## src/rtl/seq_mult_param.sv

```systemverilog
// Parametrised sequential shift-add multiplier, unsigned or two's-complement per operation.
// Latency: start edge to done pulse is WIDTH+1 edges; one multiplier bit is consumed per clock.
// Backpressure: none; start is ignored while busy, and product holds until the next completion.
module seq_mult_param #(
    parameter int WIDTH = 8,
    parameter int CNT_W = $clog2(WIDTH)
) (
    input  logic                   clk,
    input  logic                   clear_n,
    input  logic                   start,
    input  logic                   signed_mode,
    input  logic [WIDTH-1:0]       multiplicand,
    input  logic [WIDTH-1:0]       multiplier,
    output logic                   busy,
    output logic                   done,
    output logic [2*WIDTH-1:0]     product
);

    localparam logic [1:0] ST_IDLE = 2'd0;
    localparam logic [1:0] ST_CALC = 2'd1;
    localparam logic [1:0] ST_DONE = 2'd2;

    // Step index on which the multiplier MSB is processed.
    localparam logic [CNT_W-1:0] LAST_STEP = CNT_W'(WIDTH - 1);

    logic [1:0]       state;
    logic [WIDTH-1:0] m_r;
    logic [WIDTH-1:0] hi;
    logic [WIDTH-1:0] lo;
    logic [CNT_W-1:0] cnt;
    logic             sgn_r;

    logic [WIDTH:0]   hi_x;
    logic [WIDTH:0]   m_x;
    logic [WIDTH:0]   sum;

    assign busy = (state == ST_CALC);
    assign done = (state == ST_DONE);

    // One shift-add step at WIDTH+1 bits; in signed mode the MSB of the
    // multiplier carries negative weight, so its partial product is subtracted.
    always_comb begin
        hi_x = {sgn_r & hi[WIDTH-1], hi};
        m_x  = {sgn_r & m_r[WIDTH-1], m_r};
        sum  = hi_x;
        if (lo[0]) begin
            if (sgn_r && (cnt == LAST_STEP)) begin
                sum = hi_x - m_x;
            end else begin
                sum = hi_x + m_x;
            end
        end
    end

    // Control and datapath registers; product only moves on the final step.
    always_ff @(posedge clk or negedge clear_n) begin
        if (!clear_n) begin
            state   <= ST_IDLE;
            m_r     <= '0;
            hi      <= '0;
            lo      <= '0;
            cnt     <= '0;
            sgn_r   <= 1'b0;
            product <= '0;
        end else begin
            case (state)
                ST_IDLE, ST_DONE: begin
                    if (start) begin
                        m_r   <= multiplicand;
                        lo    <= multiplier;
                        hi    <= '0;
                        cnt   <= '0;
                        sgn_r <= signed_mode;
                        state <= ST_CALC;
                    end else begin
                        state <= ST_IDLE;
                    end
                end
                ST_CALC: begin
                    hi  <= sum[WIDTH:1];
                    lo  <= {sum[0], lo[WIDTH-1:1]};
                    cnt <= cnt + CNT_W'(1);
                    if (cnt == LAST_STEP) begin
                        product <= {sum, lo[WIDTH-1:1]};
                        state   <= ST_DONE;
                    end
                end
                default: begin
                    state <= ST_IDLE;
                end
            endcase
        end
    end

endmodule

```

## config.mk

```make
export PLATFORM = ihp-sg13g2
export DESIGN_NAME = seq_mult_param
export DESIGN_NICKNAME = d
export VERILOG_FILES = /design/src/rtl/seq_mult_param.sv
export SDC_FILE = /design/constraint.sdc
export NUM_CORES = 1
export LEC_CHECK = 0
export BUFFER_PORTS_ARGS = -buffer_cell sg13g2_buf_2
export CAP_MARGIN = 20
export CORE_MARGIN = 18
export CORE_UTILIZATION = 50
export DETAILED_ROUTE_END_ITERATION = 12
export HOLD_SLACK_MARGIN = 0.12
export PLACE_DENSITY = 0.75
export SYNTH_ARGS = -nofsm -noshare
export SYNTH_HDL_FRONTEND = slang
export SYNTH_SLANG_ARGS = --single-unit
```

## constraint.sdc

```tcl
create_clock -name clk -period 1.7 [get_ports clk]
set_input_delay 0.34 -clock clk [delete_from_list [all_inputs] [get_ports clk]]
set_output_delay 0.34 -clock clk [all_outputs]
set_load 0.005 [all_outputs]
```

==> impl_results.md, run 1 <==
* Core ar. at around 8600 um^2
* Synthesis Warnings at 1
* Critical Path Max Stage Delay at 200 ps
* CP Class: reg -> reg
* Drt drc at 0
* Placed inst area at 5210 um^2
* Post-route cell area at between 5000 and 6000 um^2
* Final setup fails at 8
* Total track usage at about 7%
* Crit path cell chain: nand4_1 -> buf_4 -> buf_1 -> o21ai_1 -> xor2_1 -> buf_2 -> nand2_1 -> a21oi_1 -> and3_2 -> mux2_1 -> nor4_2 -> xor2_1 -> a21oi_1
* Tapcells at 0
* Unrepaired setup endpoints after global routing: true
* Most common cell after layout, fill and taps aside: buf_1
* Cts hold-fix bufs at 0
* Initial Utilization at 52.5%
* Routed vias at 2201
* Final Hold Fails at 0
* Total CTS buffers at 9
* Worst setup path startpoint: sgn_r
* Cell Area, Synth at 4500 um^2
* Global-route wire length before repair at 14000 um
* Syn nets at 293
* Leakage at 219 nW
* WL/cell at 22.6 um
* Max clock buf depth at 2
* Via density at 5.79
* DRT antenna net count at 0
* Filler cells at 447
* Root Driver: buf_4
* Most frequent cells in the layout: 62 x buf_1, 44 x buf_2, 41 x dfrbpq_1
* Fmax at approximately 540 MHz
* Library cells used by synthesis at 26
* Largest area contributor in the netlist: dfrbpq_1
* Htree depth at 3
* Register area share after synthesis at 50.1%
* Average size of a mapped cell at 16.5 um^2
* Die area at 17100 um^2
* Pins Over Slew Limit at 0
* Critical Path Sink: product[14]
* Share of the synthesized area in the top cell type at 50.1%
* CTS Sinks at 46
* Failing checks: setup timing
* Worst-skew pair later-pin latency at 240 ps
* CP max FO at 5
* IO Port Bufs at 37
* Drt first-iter violations at approximately 160
* Number of diodes at 0
* Reg2Reg Depth at 13
* Actual slew at the worst max-slew pin at ~270 ps
* NumNets Final at 396
* Post-route insts no fill at 380
* Total grt overflow at 0
* PwrDens at 932 nW/um^2
* Final critical-path required period at 1870 ps
* Synth Register Bits at 46
* Crit path DAT at 1980 ps
* Clock skew at 7.31 ps
* R2R Path End: product[14]
* Row count at 24
* Reg2reg setup slack at -170 ps
* Fin util at between 60 and 70%
* WL final at approximately 8600 um
* Area Growth Syn to Fin at 23.1%
* Overall power at 5.17 mW
* I/O pins at 38
* Slowest-stage cell, CP: dfrbpq_2
* Setup ws final at -169 ps
* Final period util at 110%
* Worst VDD drop at around 0.012 V
* Crit. End Element: register
* Share of cells above drive strength 1 at 21.6%
* Status: finished with violations
* CTS tree: done
* Relative slew slack at between 80% and 90%
* Synth area leaders: dfrbpq_1 50%, o21ai_1 6.7%, a21oi_1 5.6%, mux2_1 5.6%, nand2_1 4.8%
* Critical Path Start Type: register
* HP Class: in -> reg
* Chip Height at 131 um
* Vias in the first global route at 2254
* Max-cap viol count at 0
* Clock transition at path regs at 50 ps
* Gpl congestion at 0.477
* Post-detail-place hpwl at approximately 6400 um
* Mapped Cells at between 200 and 300
* Reg-to-reg startpoint: sgn_r
* Largest net degree at the start of global routing at 9
* TritonRoute pass-1 iters at 4
* Max-fanout violation count at 0
* Worst Path Required at 1810 ps
* Initial antenna violation count at 0
* Inst Count DP at about 350
* Die W at 131 um
report_power, final:
part	total (mW)	switching, mW	internal, mW
Clock	0.471	0.247	0.224
Sequential	2.38	0.220	2.16
Combinational	2.31	1.20	1.11
Total	5.17	1.67	3.50
cell type report:
class                   count  area [um^2]  share of cell area, %
clock buffers              13          160                   2.88
flip-flops and latches     46         2260                   40.8
multi-input cells         204         2170                   39.1
repair buffers            105          882                   15.9
clock inverters             2         10.9                  0.196
inverters                  10         58.1                   1.05
synthesized netlist by cell type:
| cell | number |
|---|---|
| a21o_1 | 2 |
| a21oi_1 | 28 |
| a22oi_1 | 2 |
| and2_1 | 3 |
| and3_1 | 3 |
| and4_1 | 1 |
| and4_2 | 1 |
| buf_1 | 12 |
| buf_4 | 1 |
| dfrbpq_1 | 46 |
| inv_1 | 10 |
| mux2_1 | 14 |
| mux2_2 | 1 |
| nand2_1 | 30 |
| nand2b_1 | 8 |
| nand3_1 | 6 |
| nand4_1 | 4 |
| nor2_1 | 24 |
| nor2b_1 | 8 |
| nor3_1 | 10 |
| nor4_1 | 1 |
| nor4_2 | 3 |
| o21ai_1 | 33 |
| or4_1 | 1 |
| xnor2_1 | 13 |
| xor2_1 | 8 |
repair_timing:
action / CTS / global route
endpoints found under the setup margin: 4 / 14
setup buffers: 13 / 3
resized for setup: 10 / 8
pin swaps: 9 / 14
cells by family after synthesis:
logic type	share of synthesized area, %
xor+xnor	6.77
simple gates	20.3
mux	6.09
buf+inv	3.47
compound gates	13.3
flops	50.1
registers in the layout (all words and copies together), names as in the netlist:
name,count
m_r,8
hi,8
sgn_r,1
lo,8
product,16
cnt,3
state,2
critical path: cells and delay by family (launching register included):
family,cells,cell delay [ps]
compound gates,3,220
simple gates,4,520
mux,1,180
flops,1,200
buf+inv,3,320
xor+xnor,2,300
metal layers:
metal   vias to the layer above  routed length [um]  track usage [%]
Metal1                     1186                   -                -
Metal2                      973                4960             19.2
Metal3                       42                3510             10.7
Metal4                        0                 125            0.137
Metal5                        -                   0                0
worst min-delay path by stage:
| stage | start | to | slack, ps | cells past startpoint |
|---|---|---|---|---|
| after floorplan | lo[2] | lo[1] | 270 | 2 |
| after global placement | lo[5] | lo[4] | 280 | 2 |
| after detailed placement | lo[3] | lo[2] | 290 | 2 |
| after CTS | multiplicand[6] | m_r[6] | 250 | 3 |
| after global routing | multiplicand[6] | m_r[6] | 240 | 3 |
| final | multiplicand[6] | m_r[6] | 260 | 3 |
per-stage QoR:
| step | setup slack [ps] | hold WS, ps | TNS, ps |
|---|---|---|---|
| 2_1_floorplan | -72.9 | 270 | -144 |
| 3_3_place_gp | -17.6 | 280 | -22.0 |
| 3_5_place_dp | -92.2 | 290 | -290 |
| 4_1_cts | -69.4 | 253 | -250 |
| 5_1_grt | -302 | 241 | -2230 |
| 6_report | -169 | 258 | -801 |
Power figures use the tool's default switching activity.
==> run 2, diff against run 1 <==
Settings changed: CORE_UTILIZATION 50 to 41, PLACE_DENSITY 0.75 to unset.
==> run 2 against run 1 <==
  * The run still ends with setup timing unresolved
  * Die area increased by 16%
  * Count of clock-buffer cells in the layout increased by 1
  * Register-to-register slack improved by 60 ps
  * Maximum frequency up 3.5%
  * Sequential share of layout area increased by 0.28 points
  * Routed wire length hardly changed
  * Worst hold slack improved by 11 ps
  * Total power decreased by 1.6%
  * Critical path type unchanged
  * Critical endpoint unchanged
==> impl_results.md, run 2 (synthesized netlist as in run 1, its figures left out) <==
* Vias in the first global route at 2285 (+1.4%)
* HP Class: in -> reg
* Initial Utilization at 42.3% (-10 points)
* Number of diodes at 0 (unchanged)
* CTS tree: done
* Pins Over Slew Limit at 0 (unchanged)
* Core ar. at 10600 um^2 (+24%)
* Tapcells at 0 (unchanged)
* Critical Path Max Stage Delay at 250 ps (+50 ps)
* Kind of cell adding the most delay to the critical path: simple AND/OR/NAND/NOR gates
* Fin Setup TNS at -407 ps (+394 ps)
* Metal4 WL at 120 um (-4.0%)
* Area Growth Syn to Fin at 22.2%
* Max-fanout violation count at 0 (unchanged)
* Status: finished with violations
* Final period util at 106% (-3.7 points)
* Largest net degree at the start of global routing at 9 (unchanged)
* Gpl congestion at 0.474 (-0.57%)
* Crit. End Element: register
* DRT Metal2 WL at 4670 um (-5.8%)
* Top reg by flops: product
* Crit path DAT at 1910 ps (-70 ps)
* Metal3 wire len at 3800 um (+8.4%)
* Cell mode on critical path: xor2_1
* CTS Sinks at 46 (unchanged)
* Initial antenna violation count at 0 (unchanged)
* Routed vias at 2149 (-2.4%)
* CP max FO at 5 (unchanged)
* I/O pins at 38 (unchanged)
* WL/cell at 22.9 um (+1.4%)
* Buffers & Inverters on Critical Path at 0 (-3)
* Share of cells above drive strength 1 at 20.8% (-0.78 points)
* Post-detail-place hpwl at 6380 um (-0.55%)
* Root Driver: buf_4
* Critical Path Start Type: register
* Die area at 19800 um^2 (+16%)
* Cts hold-fix bufs at 0 (unchanged)
* Filler cells at 633 (+42%)
* Via density at 5.73 (-1.1%)
* Reg2reg setup slack at -110 ps (+60 ps)
* Final critical-path required period at 1810 ps (-62.9 ps)
* Leakage at 346 nW (+58%)
* NumNets Final at 390 (-1.5%)
* Most common cell after layout, fill and taps aside: buf_1
* Worst Path Required at 1800 ps (about the same)
* PwrDens at 924 nW/um^2 (-0.93%)
* Htree depth at 3 (unchanged)
* Drt drc at 0 (unchanged)
* Actual slew at the worst max-slew pin at 298 ps (+25.3 ps)
* Clock transition at path regs at 50 ps (about the same)
* DRT antenna net count at 0 (unchanged)
* Fin util at 51.8% (-13 points)
* Global-route wire length before repair at 13800 um (-0.77%)
* Row count at 27 (+13%)
* Most frequent cells in the layout: 56 x buf_1, 44 x buf_2, 41 x dfrbpq_1
* Total CTS buffers at 9 (unchanged)
* Clock skew at 8.01 ps (+0.694 ps)
* Final Hold Fails at 0 (unchanged)
* Fmax at 554 MHz (+3.5%)
* Unrepaired setup endpoints after global routing: true
* Setup ws final at -106 ps (+62.9 ps)
* Max reg flops at 16 (unchanged)
* IO Port Bufs at 37 (unchanged)
* Slowest-stage cell, CP: xor2_1
* Worst VDD drop at 0.0105 V (-11%)
* Chip Height at 141 um (+7.6%)
* Worst-skew pair later-pin latency at 240 ps (about the same)
* Max-cap viol count at 0 (unchanged)
* Relative slew slack at 88.1% (-1.0 points)
* Total grt overflow at 0 (unchanged)
* WL final at 8590 um (about the same)
* Final setup fails at 6 (-2)
* Max clock buf depth at 2 (unchanged)
* CP Class: reg -> reg
* Total track usage at 6.23% (-0.97 points)
* Crit path cell chain: or4_1 -> o21ai_1 -> xor2_1 -> a21oi_2 -> nand4_1 -> and3_2 -> mux2_1 -> nor4_2 -> xor2_1 -> a21oi_1
* Drt first-iter violations at 88 (-44%)
* Failing checks: setup timing
* Die W at 141 um (+7.6%)
* TritonRoute pass-1 iters at 4 (unchanged)
==> run 2: changes by cell type in the layout (fill, tap and decap cells not counted) <==
| cell | change |
|---|---|
| buf_1 | -6 |
| a21oi_1 | +2 |
| a21oi_2 | -2 |
| inv_1 | +2 |
| inv_2 | -2 |
| buf_8 | +1 |
| nor2_1 | +1 |
| nor2_2 | -1 |
==> run 2: worst paths after layout <==
| path | start | endpoint | depth (start not counted) |
|---|---|---|---|
| setup / recovery | m_r[0] | product[14] | 10 |
| hold / removal | multiplicand[7] | m_r[7] | 3 |
| setup reg to reg | m_r[0] | product[14] | 10 |
| hold reg to reg | lo[3] | lo[2] | 2 |
| max in group asynchronous | clear_n | m_r[2] | 3 |
| min in group asynchronous | clear_n | product[15] | 1 |
==> run 2: final cells by class <==
class,instances,area [um^2],share of cell area (%)
Sequential cell,46,2260,41.1
Multi-Input combinational cell,204,2150,39.1
Timing Repair Buffer,99,855,15.5
Clock buffer,14,167,3.03
Inverter,10,54.4,0.989
Clock inverter,2,10.9,0.198
==> run 2: worst register-to-register path: cells and delay by family (launching register included) <==
kind,cells,stage delay [ps]
xor+xnor,2,400
simple gates,4,600
mux,1,180
flops,1,200
compound gates,3,310
==> run 2: through the flow <==
step                setup slack, ps  hold slack [ps]  area [um^2]  cells  power [mW]
floorplan                     -72.9              270         4540    273        3.78
global placement              -28.4              274         5170    350        4.37
detailed placement            -94.9              286         5170    350        4.42
CTS                           -68.9              253         5450    376        5.04
global route                   -270              228         5500    375        5.46
finish                         -106              268         5500    375        5.08
==> run 2: what timing repair did <==
action | in CTS | in global routing
cloned | 0 | 0
setup endpoints to repair | 6 | 12
gates resized for setup | 7 | 8
pin swaps | 6 | 10
setup buffers | 10 | 5
==> run 2: layer usage <==
metal	global-route usage, %	vias to the layer above	share of wire, %
Metal4	0	0	1.4
Metal1	-	1170	-
Metal5	0	-	0
Metal2	15.5	949	54
Metal3	10.1	30	44
==> run 2: report_power, final <==
| part | total [mW] | internal, mW | switching (mW) |
|---|---|---|---|
| Combinational | 2.22 | 1.08 | 1.14 |
| Sequential | 2.37 | 2.16 | 0.210 |
| Clock | 0.490 | 0.231 | 0.259 |
==> run 3, diff against run 2 <==
Settings changed: GPL_TIMING_DRIVEN set to 0.
==> run 3 against run 2 <==
  * The run still ends with setup timing unresolved
  * Critical path type unchanged
  * Worst hold slack lost 8.8 ps
  * Setup slack lost 38 ps
  * Sequential power grew 2%
  * Cell count grew 1.9%
  * Sequential share of layout area is essentially flat
  * Global-route usage grew 0.75 points
  * Clock power shrank 2%
  * First-iteration DRC count grew 53%
  * Routed wire length grew 9.8%
  * Count of clock-buffer cells in the layout is the same
  * Total power grew 1.3%
==> impl_results.md, run 3 (synthesized netlist as in run 1, its figures left out) <==
* CP max FO at 5 (unchanged)
* Grt Metal2 use at 17.7% (+2.2 points)
* Max reg flops at 16 (unchanged)
* Worst VDD drop at 0.0286 V (+170%)
* Total track usage at 6.99% (+0.75 points)
* Vias in the first global route at 2360 (+3.3%)
* Initial antenna violation count at 0 (unchanged)
* IO Port Bufs at 37 (unchanged)
* Most common cell after layout, fill and taps aside: buf_1
* Final period util at 108% (+2.2 points)
* TritonRoute pass-1 iters at 4 (unchanged)
* Top reg by flops: product
* Fin util at 52.0% (+0.22 points)
* Final Hold Fails at 0 (unchanged)
* Worst hold slack at 260 ps (-8.81 ps)
* Die area at 19800 um^2 (unchanged)
* DRT antenna net count at 0 (unchanged)
* Actual slew at the worst max-slew pin at 239 ps (-58.9 ps)
* Drt drc at 0 (unchanged)
* Final setup fails at 8 (+2)
* Fmax at 542 MHz (-2.0%)
* Worst Path Required at 1810 ps (about the same)
* Tapcells at 0 (unchanged)
* NumNets Final at 397 (+1.8%)
* Post-detail-place hpwl at 6790 um (+6.4%)
* Buffers & Inverters on Critical Path at 2 (+2)
* Setup ws final at -144 ps (-37.7 ps)
* Max-cap viol count at 0 (unchanged)
* Reg-to-reg startpoint: sgn_r
* Drt first-iter violations at 135 (+53%)
* Clock transition at path regs at 50 ps (about the same)
* CP Class: reg -> reg
* Max clock buf depth at 2 (unchanged)
* Post-route insts no fill at 382 (+1.9%)
* Root Driver: buf_4
* Leakage at 346 nW (+0.14%)
* Max-fanout violation count at 0 (unchanged)
* Reg2reg setup slack at -140 ps (-40 ps)
* Crit path depth at 12 (+2)
* Cts hold-fix bufs at 0 (unchanged)
* Filler cells at 619 (-2.2%)
* Critical Path Start Type: register
* Unrepaired setup endpoints after global routing: true
* Routed vias at 2297 (+6.9%)
* Dpl ws at -297 ps (-203 ps)
* Crit path DAT at 1950 ps (+40 ps)
* CTS Sinks at 46 (unchanged)
* PwrDens at 932 nW/um^2 (+0.87%)
* Overall power at 5.15 mW (+1.3%)
* Post-route cell area at 5530 um^2 (+0.43%)
* Critical Path Sink: hi[6]
* WL final at 9440 um (+9.8%)
* Chip Height at 141 um (unchanged)
* Most frequent cells in the layout: 68 x buf_1, 41 x buf_2, 37 x dfrbpq_1
* Htree depth at 3 (unchanged)
* GR Util Metal4 at 0.189% (+0.19 points)
* Global-route wire length before repair at 15100 um (+9.4%)
* HP Class: in -> reg
* Largest net degree at the start of global routing at 9 (unchanged)
* Die W at 141 um (unchanged)
* Kind of cell adding the most delay to the critical path: simple AND/OR/NAND/NOR gates
* Row count at 27 (unchanged)
* Gpl congestion at 0.474 (about the same)
* Total CTS buffers at 9 (unchanged)
* Failing checks: setup timing
* Initial Utilization at 42.3% (unchanged)
* Worst-skew pair later-pin latency at 240 ps (about the same)
* Total grt overflow at 0 (unchanged)
* Final critical-path required period at 1840 ps (+37.7 ps)
* Crit path cell chain: nand4_1 -> buf_4 -> buf_2 -> o21ai_1 -> xor2_1 -> a21oi_1 -> nand4_1 -> and3_2 -> mux2_1 -> nor4_2 -> xor2_1 -> o21ai_1
* Status: finished with violations
* CTS tree: done
* Worst setup path startpoint: sgn_r
* Slowest-stage cell, CP: xor2_1
* Multi-input gate area at 2160 um^2 (about the same)
* Fin Setup TNS at -716 ps (-309 ps)
* Area Growth Syn to Fin at 22.8%
* I/O pins at 38 (unchanged)
* Reg area at 2270 um^2 (+0.32%)
* Via density at 6.01 (+4.9%)
* Placed inst area at 5030 um^2 (-2.7%)
* Routing usage on Metal3 at 10.9% (+0.81 points)
* WL/cell at 24.7 um (+7.8%)
* Clock skew at 9.04 ps (+1.03 ps)
* Core ar. at 10600 um^2 (unchanged)
* Crit. End Element: register
* GR peak layer: Metal2
* Relative slew slack at 90.5% (+2.3 points)
* R2R Path End: hi[6]
* Critical Path Max Stage Delay at 230 ps (-20 ps)
* Inst Count DP at 331 (-5.4%)
* Reg2Reg Depth at 12 (+2)
* Share of cells above drive strength 1 at 20.7% (-0.12 points)
* Pins Over Slew Limit at 0 (unchanged)
* Number of diodes at 0 (unchanged)
run 3: report_power, final:
| part | total, mW | internal, mW | switching, mW |
|---|---|---|---|
| Combinational | 2.26 | 1.09 | 1.17 |
| Sequential | 2.41 | 2.17 | 0.236 |
| Clock | 0.481 | 0.231 | 0.250 |
run 3: timing repair:
| item | in CTS | in global routing |
|---|---|---|
| setup buffers | 42 | 7 |
| setup endpoints to repair | 8 | 14 |
| pin swaps | 19 | 11 |
| gates resized for setup | 11 | 9 |
| hold endpoints to repair | 0 | 0 |
run 3: layout make-up:
cell class	instances	area share [%]
Inverter	10	1.02
Sequential cell	46	41.1
Clock buffer	14	3.02
Clock inverter	2	0.197
Multi-Input combinational cell	204	39.0
Buffer	12	1.58
Timing Repair Buffer	94	14.1
run 3: worst reg2reg max path, stage by stage, from the launching register on:
cell,delay (ps)
dfrbpq_2,200
nand4_1,120
buf_4,110
buf_2,80
o21ai_1,50
xor2_1,230
a21oi_1,110
nand4_1,60
and3_2,190
mux2_1,190
nor4_2,150
xor2_1,160
o21ai_1,80
run 3: worst min path at each step:
stage,startpoint,end,slack (ps),depth (start not counted)
floorplan,lo[2],lo[1],270,2
global placement,lo[4],lo[3],290,2
detailed placement,lo[5],lo[4],280,2
CTS,multiplicand[1],m_r[1],250,3
global route,multiplicand[1],m_r[1],230,3
finish,multiplicand[1],m_r[1],260,3
run 3: layer usage:
layer | vias to the layer above | wire, um | share of wire (%)
Metal1 | 1191 | - | -
Metal2 | 1048 | 4980 | 53
Metal3 | 58 | 4180 | 44
Metal4 | 0 | 277 | 2.9
Metal5 | - | 0 | 0
